## src/rtl/nine_segment_scanner.sv

```systemverilog
// nine_segment_scanner: 3x3 LED matrix row scanner with a shadow pattern buffer.
// Ports: clk, rst_n (sync, active-low), enable, segments_in[8:0], load,
//   load_ready, rows[2:0] (active-high anodes), cols[2:0] (active-low
//   cathodes), frame_start (pulse on the first row-2 drive cycle).
module nine_segment_scanner #(
    parameter int DWELL_CYCLES = 1000,
    parameter int BLANK_CYCLES = 4
) (
    input  logic       clk,
    input  logic       rst_n,
    input  logic       enable,
    input  logic [8:0] segments_in,
    input  logic       load,
    output logic       load_ready,
    output logic [2:0] rows,
    output logic [2:0] cols,
    output logic       frame_start
);

    // One counter serves both the dwell and the blank phases.
    localparam int MAXC = (DWELL_CYCLES > BLANK_CYCLES) ?
                          DWELL_CYCLES : BLANK_CYCLES;
    localparam int CW = (MAXC > 1) ? $clog2(MAXC) : 1;

    localparam logic [CW-1:0] DWELL_LOAD = CW'(DWELL_CYCLES - 1);
    localparam logic [CW-1:0] BLANK_LOAD =
        CW'((BLANK_CYCLES > 0) ? BLANK_CYCLES - 1 : 0);

    typedef enum logic [1:0] {
        IDLE  = 2'd0,
        DRIVE = 2'd1,
        BLANK = 2'd2
    } state_t;

    state_t        state_q, state_d;
    logic [1:0]    row_q, row_d, row_nxt;
    logic [CW-1:0] cnt_q, cnt_d;
    logic [8:0]    active_q, active_d;
    logic [8:0]    shadow_q, shadow_d;
    logic          pending_q, pending_d;
    logic          enter_drive;
    logic          frame_entry;
    logic          accept;
    logic          copy;
    logic [2:0]    rows_d, cols_d;
    logic [2:0]    row_bits;

    // State register and all registered outputs.
    always_ff @(posedge clk) begin
        if (!rst_n) begin
            state_q     <= IDLE;
            row_q       <= 2'd2;
            cnt_q       <= '0;
            active_q    <= 9'h000;
            shadow_q    <= 9'h000;
            pending_q   <= 1'b0;
            rows        <= 3'b000;
            cols        <= 3'b111;
            load_ready  <= 1'b1;
            frame_start <= 1'b0;
        end else begin
            state_q     <= state_d;
            row_q       <= row_d;
            cnt_q       <= cnt_d;
            active_q    <= active_d;
            shadow_q    <= shadow_d;
            pending_q   <= pending_d;
            rows        <= rows_d;
            cols        <= cols_d;
            load_ready  <= ~pending_d;
            frame_start <= frame_entry;
        end
    end

    // Next-state logic. Scan order is row 2, 1, 0, then back to 2.
    always_comb begin
        state_d     = state_q;
        row_d       = row_q;
        cnt_d       = cnt_q;
        enter_drive = 1'b0;
        row_nxt     = (row_q == 2'd0) ? 2'd2 : row_q - 2'd1;

        if (!enable) begin
            state_d = IDLE;
            row_d   = 2'd2;
            cnt_d   = '0;
        end else begin
            unique case (state_q)
                IDLE: begin
                    state_d     = DRIVE;
                    row_d       = 2'd2;
                    cnt_d       = DWELL_LOAD;
                    enter_drive = 1'b1;
                end
                DRIVE: begin
                    if (cnt_q != '0) begin
                        cnt_d = cnt_q - CW'(1);
                    end else if (BLANK_CYCLES == 0) begin
                        state_d     = DRIVE;
                        row_d       = row_nxt;
                        cnt_d       = DWELL_LOAD;
                        enter_drive = 1'b1;
                    end else begin
                        state_d = BLANK;
                        cnt_d   = BLANK_LOAD;
                    end
                end
                BLANK: begin
                    if (cnt_q != '0) begin
                        cnt_d = cnt_q - CW'(1);
                    end else begin
                        state_d     = DRIVE;
                        row_d       = row_nxt;
                        cnt_d       = DWELL_LOAD;
                        enter_drive = 1'b1;
                    end
                end
                default: begin
                    state_d = IDLE;
                    row_d   = 2'd2;
                    cnt_d   = '0;
                end
            endcase
        end

        frame_entry = enter_drive && (row_d == 2'd2);
    end

    // Pattern buffering. The shadow only moves to active at a frame
    // boundary so a frame is never drawn from two different patterns.
    // accept needs pending=0 and copy needs pending=1, so they never
    // fire together.
    always_comb begin
        accept    = load & load_ready;
        copy      = frame_entry & pending_q;
        active_d  = copy ? shadow_q : active_q;
        shadow_d  = accept ? segments_in : shadow_q;
        pending_d = pending_q;
        if (accept) begin
            pending_d = 1'b1;
        end else if (copy) begin
            pending_d = 1'b0;
        end
    end

    // Output decode from the next state so rows/cols change on the same
    // edge as the state they belong to.
    always_comb begin
        rows_d = 3'b000;
        cols_d = 3'b111;
        unique case (row_d)
            2'd2:    row_bits = active_d[8:6];
            2'd1:    row_bits = active_d[5:3];
            default: row_bits = active_d[2:0];
        endcase
        if (state_d == DRIVE) begin
            rows_d = 3'b001 << row_d;
            cols_d = ~row_bits;
        end
    end

endmodule
```

## config.mk

```make
export PLATFORM = asap7
export DESIGN_NAME = nine_segment_scanner
export DESIGN_NICKNAME = d
export VERILOG_FILES = /design/src/rtl/nine_segment_scanner.sv
export SDC_FILE = /design/constraint.sdc
export NUM_CORES = 1
export LEC_CHECK = 0
export ABC_AREA = 1
export BUFFER_PORTS_ARGS = -buffer_cell BUFx2_ASAP7_75t_R
export CAP_MARGIN = 10
export CORE_ASPECT_RATIO = 1.2
export CORE_MARGIN = 1.5
export CORE_UTILIZATION = 63
export CORNER = BC
export DETAILED_ROUTE_END_ITERATION = 8
export GPL_TIMING_DRIVEN = 1
export PLACE_DENSITY = 0.86
export REMOVE_ABC_BUFFERS = 1
export SYNTH_ARGS = -nofsm -noshare
export SYNTH_HDL_FRONTEND = slang
export SYNTH_SLANG_ARGS = --single-unit
```

## constraint.sdc

```tcl
# times in ps, capacitances in fF
create_clock -name clk -period 510 [get_ports clk]
set_input_delay 51 -clock clk [delete_from_list [all_inputs] [get_ports clk]]
set_output_delay 51 -clock clk [all_outputs]
set_load 0.5 [all_outputs]
```

======== Yosys cells after proc, flatten, opt, wreduce, memory -nomap -nowiden ========
Index checks and enable logic that the tools add are counted.
operators by class
  shift operators ......................... 1
  bitwise gates (word level) .............. 4
  reductions and logical operators ........ 6
  $add $sub $neg .......................... 2
  eq/ne operators ......................... 5
  mux-type cells .......................... 18
operator list
  cell                     number
  $pmux W10 S3             1
  $mux W10                 2
  $mux W2                  6
  $reduce_bool A10 Y1      1
  $sub A10 B1 Y10 const B  1
  $mux W9                  1
  $eq A2 B1 Y1 const B     3
  $pmux W2 S3              1
  $pmux W3 S2              1
  $eq A2 B2 Y1 const B     2
  $logic_not A2 Y1         2
  $mux W1                  4
  $pmux W2 S2              1
  $reduce_and A2 Y1        2
  $not A3 Y3               1
  $shl A1 B2 Y3 const A    1
  $and A1 B1 Y1            2
  $pmux W1 S2              1
  $sub A2 B1 Y2 const B    1
  $logic_and A1 B1 Y1      1
  $not A1 Y1               1
word-level totals
  logic and storage cells ................. 46
  bits of input ports ..................... 13
  output and inout bits ................... 8
  bits in registers ....................... 41

======== Depth between registers and ports, before layout ========
  depth after elaboration ................. 11
  gate-level depth with buffers ........... 13
  gate-level depth less buffers ........... 13

======== Worst setup path after synthesis ========
OpenSTA, ideal clock, no wires.
  kind .................................... flip-flop to flip-flop
  from .................................... reg cnt_q[0]
  to ...................................... reg cols[0]
  buffers on the path ..................... 0
  cell stages (with the launch flop) ...... 14
  setup slack ............................. 259.1 ps
  setup time .............................. 14.9 ps
  data arrival time ....................... 235.9 ps
  required time ........................... 495.1 ps
  cell sequence ........................... DFFHQNx1 -> NAND2x2 -> NOR2x2 -> NAND2x2 -> NOR2x2 -> NAND2x2 -> INVx2 -> OAI21x1 -> OAI21x1 -> NAND3x2 -> INVx4 -> NAND2x1 -> AOI21x1 -> OAI21x1
on the way
  cells in the longest elaborated chain, start to end .. 10
ends and longest elaborated chain
  what                     RTL line  text
  start, declared          37        logic [CW-1:0] cnt_q, cnt_d;
  start signal, assigned   64        cnt_q <= cnt_d;
  $reduce_bool A10 Y1 (*)  96, 109
  $mux W2                  109       if (cnt_q != '0) begin
  $pmux W2 S2              88        unique case (state_q)
  $mux W2                  83        if (!enable) begin
  $eq A2 B2 Y1             126, 151
  $logic_and A1 B1 Y1      126       frame_entry = enter_drive && (row_d == 2'd2);
  $and A1 B1 Y1            135       copy = frame_entry & pending_q;
  $mux W9                  136       active_d = copy ? shadow_q : active_q;
  $pmux W3 S2              151       unique case (row_d)
  $not A3 Y3               158       cols_d = ~row_bits;
  end signal, assigned     69        cols <= cols_d;
  end, declared            16        output logic [2:0] cols,
Every way passes the cells marked *; elsewhere a longest branch is shown, timed or not.
A chain may end at the register's enable or synchronous reset.

======== Worst setup path in the final report ========
  from .................................... reg cnt_q[4]
  to ...................................... reg cols[2]
Same word-level chain as after synthesis.

==> metrics.md <==
| Metric | Value |
|---|---|
| Outcome | completed |
| Post_cts resized | 0 |
| Seq/Total Area, Yosys | 0.4137 |
| Largest net degree at the start of global routing | 19 |
| Nets | 260 |
| Detailed placement HPWL | 339.9 microns |
| CP Launch Type | flip-flop |
| Top Ports | 21 |
| Cells after Synth | about 220 |
| DP Area | between 30 and 40 sq um |
| Commonest non-fill, non-tap cell in the layout | DFFHQNx1 |
| Avg Vias per Cell | between 5 and 6 |
| Total clock buffers created by CTS | 5 |
| Final Util | 0.7173 |
| Critical Path Start | cnt_q[4] |
| Die Width | just over 9 microns |
| R2R depth | 13 |
| Post-synth top area share | 0.4137 |
| Max-slew headroom | 0.7003 |
| RSZ-0062 raised after global routing | no |
| Share of layout cells above drive strength 1 | 0.2996 |
| Min Clock Period, post-route | roughly 270 ps |
| Grt ovf | 0 |
| PortBufs | 20 |
| Worst-margin pin slew | ~96 ps |
| Synthesis-stage register bit count | 41 |
| Die Ht | between 10 and 15 microns |
| CTS tree | built |
| Reg2reg end | cols[2] |
| DRT iter0 DRCs | 7 |
| N_diodes | 0 |
| Final ANT Viol Nets | 0 |
| Final Max Slew Viols | 0 |
| Global-route wire length before repair | 713 microns |
| Depth of the CTS H-tree | 2 |
| Cell total after placement | 294 |
| Clock transition at the registers of the reported paths | 25 ps |
| Area contributors post-synth | DFFHQNx1, AOI21x1, OAI21x1 |
| Cell variety after synth | 23 |
| Fin crit share | 0.5278 |
| Post-Route WL | around 410 microns |
| Synth area leader | DFFHQNx1 |
| Synth Cell Area | between 20 and 30 sq um |
| Pwr Density | 7356 nW/um^2 |
| Synth Warn # | 1 |
| Post-CTS Hold Buffers | 0 |
| Element type at the critical path end | flip-flop |
| Clock buffer depth | 2 |
| Leak | approximately 19 nW |
| Final GP Congestion | a little over 0.5 |
| Final setup fails | 0 |
| Ys flop type | DFFHQNx1 |
| Clock Sinks | 41 |
| Min-delay worst type | in -> reg |
| Area delta synth->final | 11.40% |
| Via count | ~1.8k |
| Reg2reg setup slack | between 200 and 250 ps |
| 1st-pass router iterations | 2 |
| Synth async-reset ratio | 0 |
| Residual DRC | 0 |
| Max cap viols | 0 |
| Worst r2r src | cnt_q[4] |
| Post-CTS setup buffers | 0 |
| Most frequent cells in the layout | DFFHQNx1, INVx1, BUFx2, NOR2x1, AOI21x1 |
| Finished Layout Cells | 301 |
| Total track usage | 0.05615 |
| Mean instance size in the synthesized netlist | 0.1290 sq um |
| Hold Fails Final Rpt | 0 |
| Post-Layout Inst Area | approximately 32 sq um |
| Die area | roughly 96 sq um |
| Kind of critical path | reg -> reg |
| CP endpoint | cols[2] |
| Rows | 27 |
| Worst skew pair latency | around 38 ps |
| Core area | 44.88 sq um |
| CP required | ~540 ps |
| Worst EP arrival | between 200 and 300 ps |
| Wire length per cell after detailed routing | approximately 1.4 microns |
| Number of global-route vias before repair | about 1.8k |
| VDD IR max | 0.001528 V |
| Clock root buffer | BUFx2 |
| Clk_skew | between 3 and 4 ps |
| Setup TNS | 0 ps |
| Worst-path fanout max | 8 |
| Fmax | 3715 MHz |
| Initial core utilization | 0.6439 |
## cell usage after synthesis, types with 4 or more instances
cell and instances:
AND2x2 7, AOI21x1 21, AO21x1 13, NOR2x1 21, OA211x2 6, AND3x1 4, NAND2x1 17, NOR2x2 5
BUFx2 4, OA21x2 17, INVx1 35, OAI21x1 17, DFFHQNx1 41
## cell type report
| class | instances | area [sq um] |
|---|---|---|
| sequential | 41 | 11.96 |
| clock buffer | 7 | 0.5540 |
| multi-input combinational | 140 | 14.86 |
| inverter | 39 | 1.793 |
| fill | 255 | 12.68 |
| timing repair buffer | 20 | 1.458 |
| tap | 54 | 1.575 |
## through the flow
step | hold WS, ps | worst slack [ps] | power [mW]
after global routing | 22.46 | 229.8 | 0.2436
after global placement | 38.50 | 246.0 | 0.1846
after detailed placement | 38.56 | 242.8 | 0.1849
after CTS | 23.93 | 242.5 | 0.2377
after floorplan | 36.44 | 259.1 | 0.1776
final | 24.35 | 240.8 | 0.2368
## metal layers
layer,track usage,vias up,wire length [microns]
M1,-,764,-
M2,0.1038,952,153
M3,0.1255,72,217
M4,0.02377,13,30
M5,0.01746,0,12
M6,0,0,0
M7,0,-,0
## worst max-delay path, stage by stage (launching register included)
cell,delay (ps)
DFFHQNx1,47
NAND2x1,23
NOR2x2,17
NAND2x2,17
NOR2x2,20
NAND2x2,14
INVx2,6
OAI21x1,11
OAI21x1,20
NAND3x2,28
NOR2x1,18
OAI21x1,13
NAND2x1,9
AOI21x1,10
## state kept, by name, summed over array words and instances (netlist names), 2 cells and up
register and flops:
shadow_q 9, active_q 9, rows 3, cnt_q 10, cols 3, state_q 2
row_q 2
## worst min-delay path by stage
| stage | startpoint | end | slack [ps] | cells after the start |
|---|---|---|---|---|
| 2_1_floorplan | shadow_q[7] | shadow_q[7] | 36 | 1 |
| 3_3_place_gp | shadow_q[7] | shadow_q[7] | 39 | 1 |
| 3_5_place_dp | shadow_q[7] | shadow_q[7] | 39 | 1 |
| 4_1_cts | segments_in[7] | shadow_q[7] | 24 | 3 |
| 5_1_grt | segments_in[6] | shadow_q[6] | 22 | 2 |
| 6_report | segments_in[7] | shadow_q[7] | 24 | 3 |
## cell families (layout without fill, tap and decap cells)
| logic type | Yosys count | count (layout) | synth area share |
|---|---|---|---|
| xor+xnor | 4 | 4 | 0.02220 |
| simple gates | 62 | 62 | 0.2149 |
| flops | 41 | 41 | 0.4137 |
| buf+inv | 43 | 66 | 0.07215 |
| compound gates | 74 | 74 | 0.2770 |
## report_power, final
part	internal (mW)	switching [mW]	leakage, nW	total [mW]
Combinational	0.0193	0.0272	11.9	0.0465
Sequential	0.129	0.00497	6.47	0.133
Clock	0.0205	0.0363	0.348	0.0568
Total	0.168	0.0685	18.8	0.237
No activity file was read; power rests on OpenSTA's default activity.
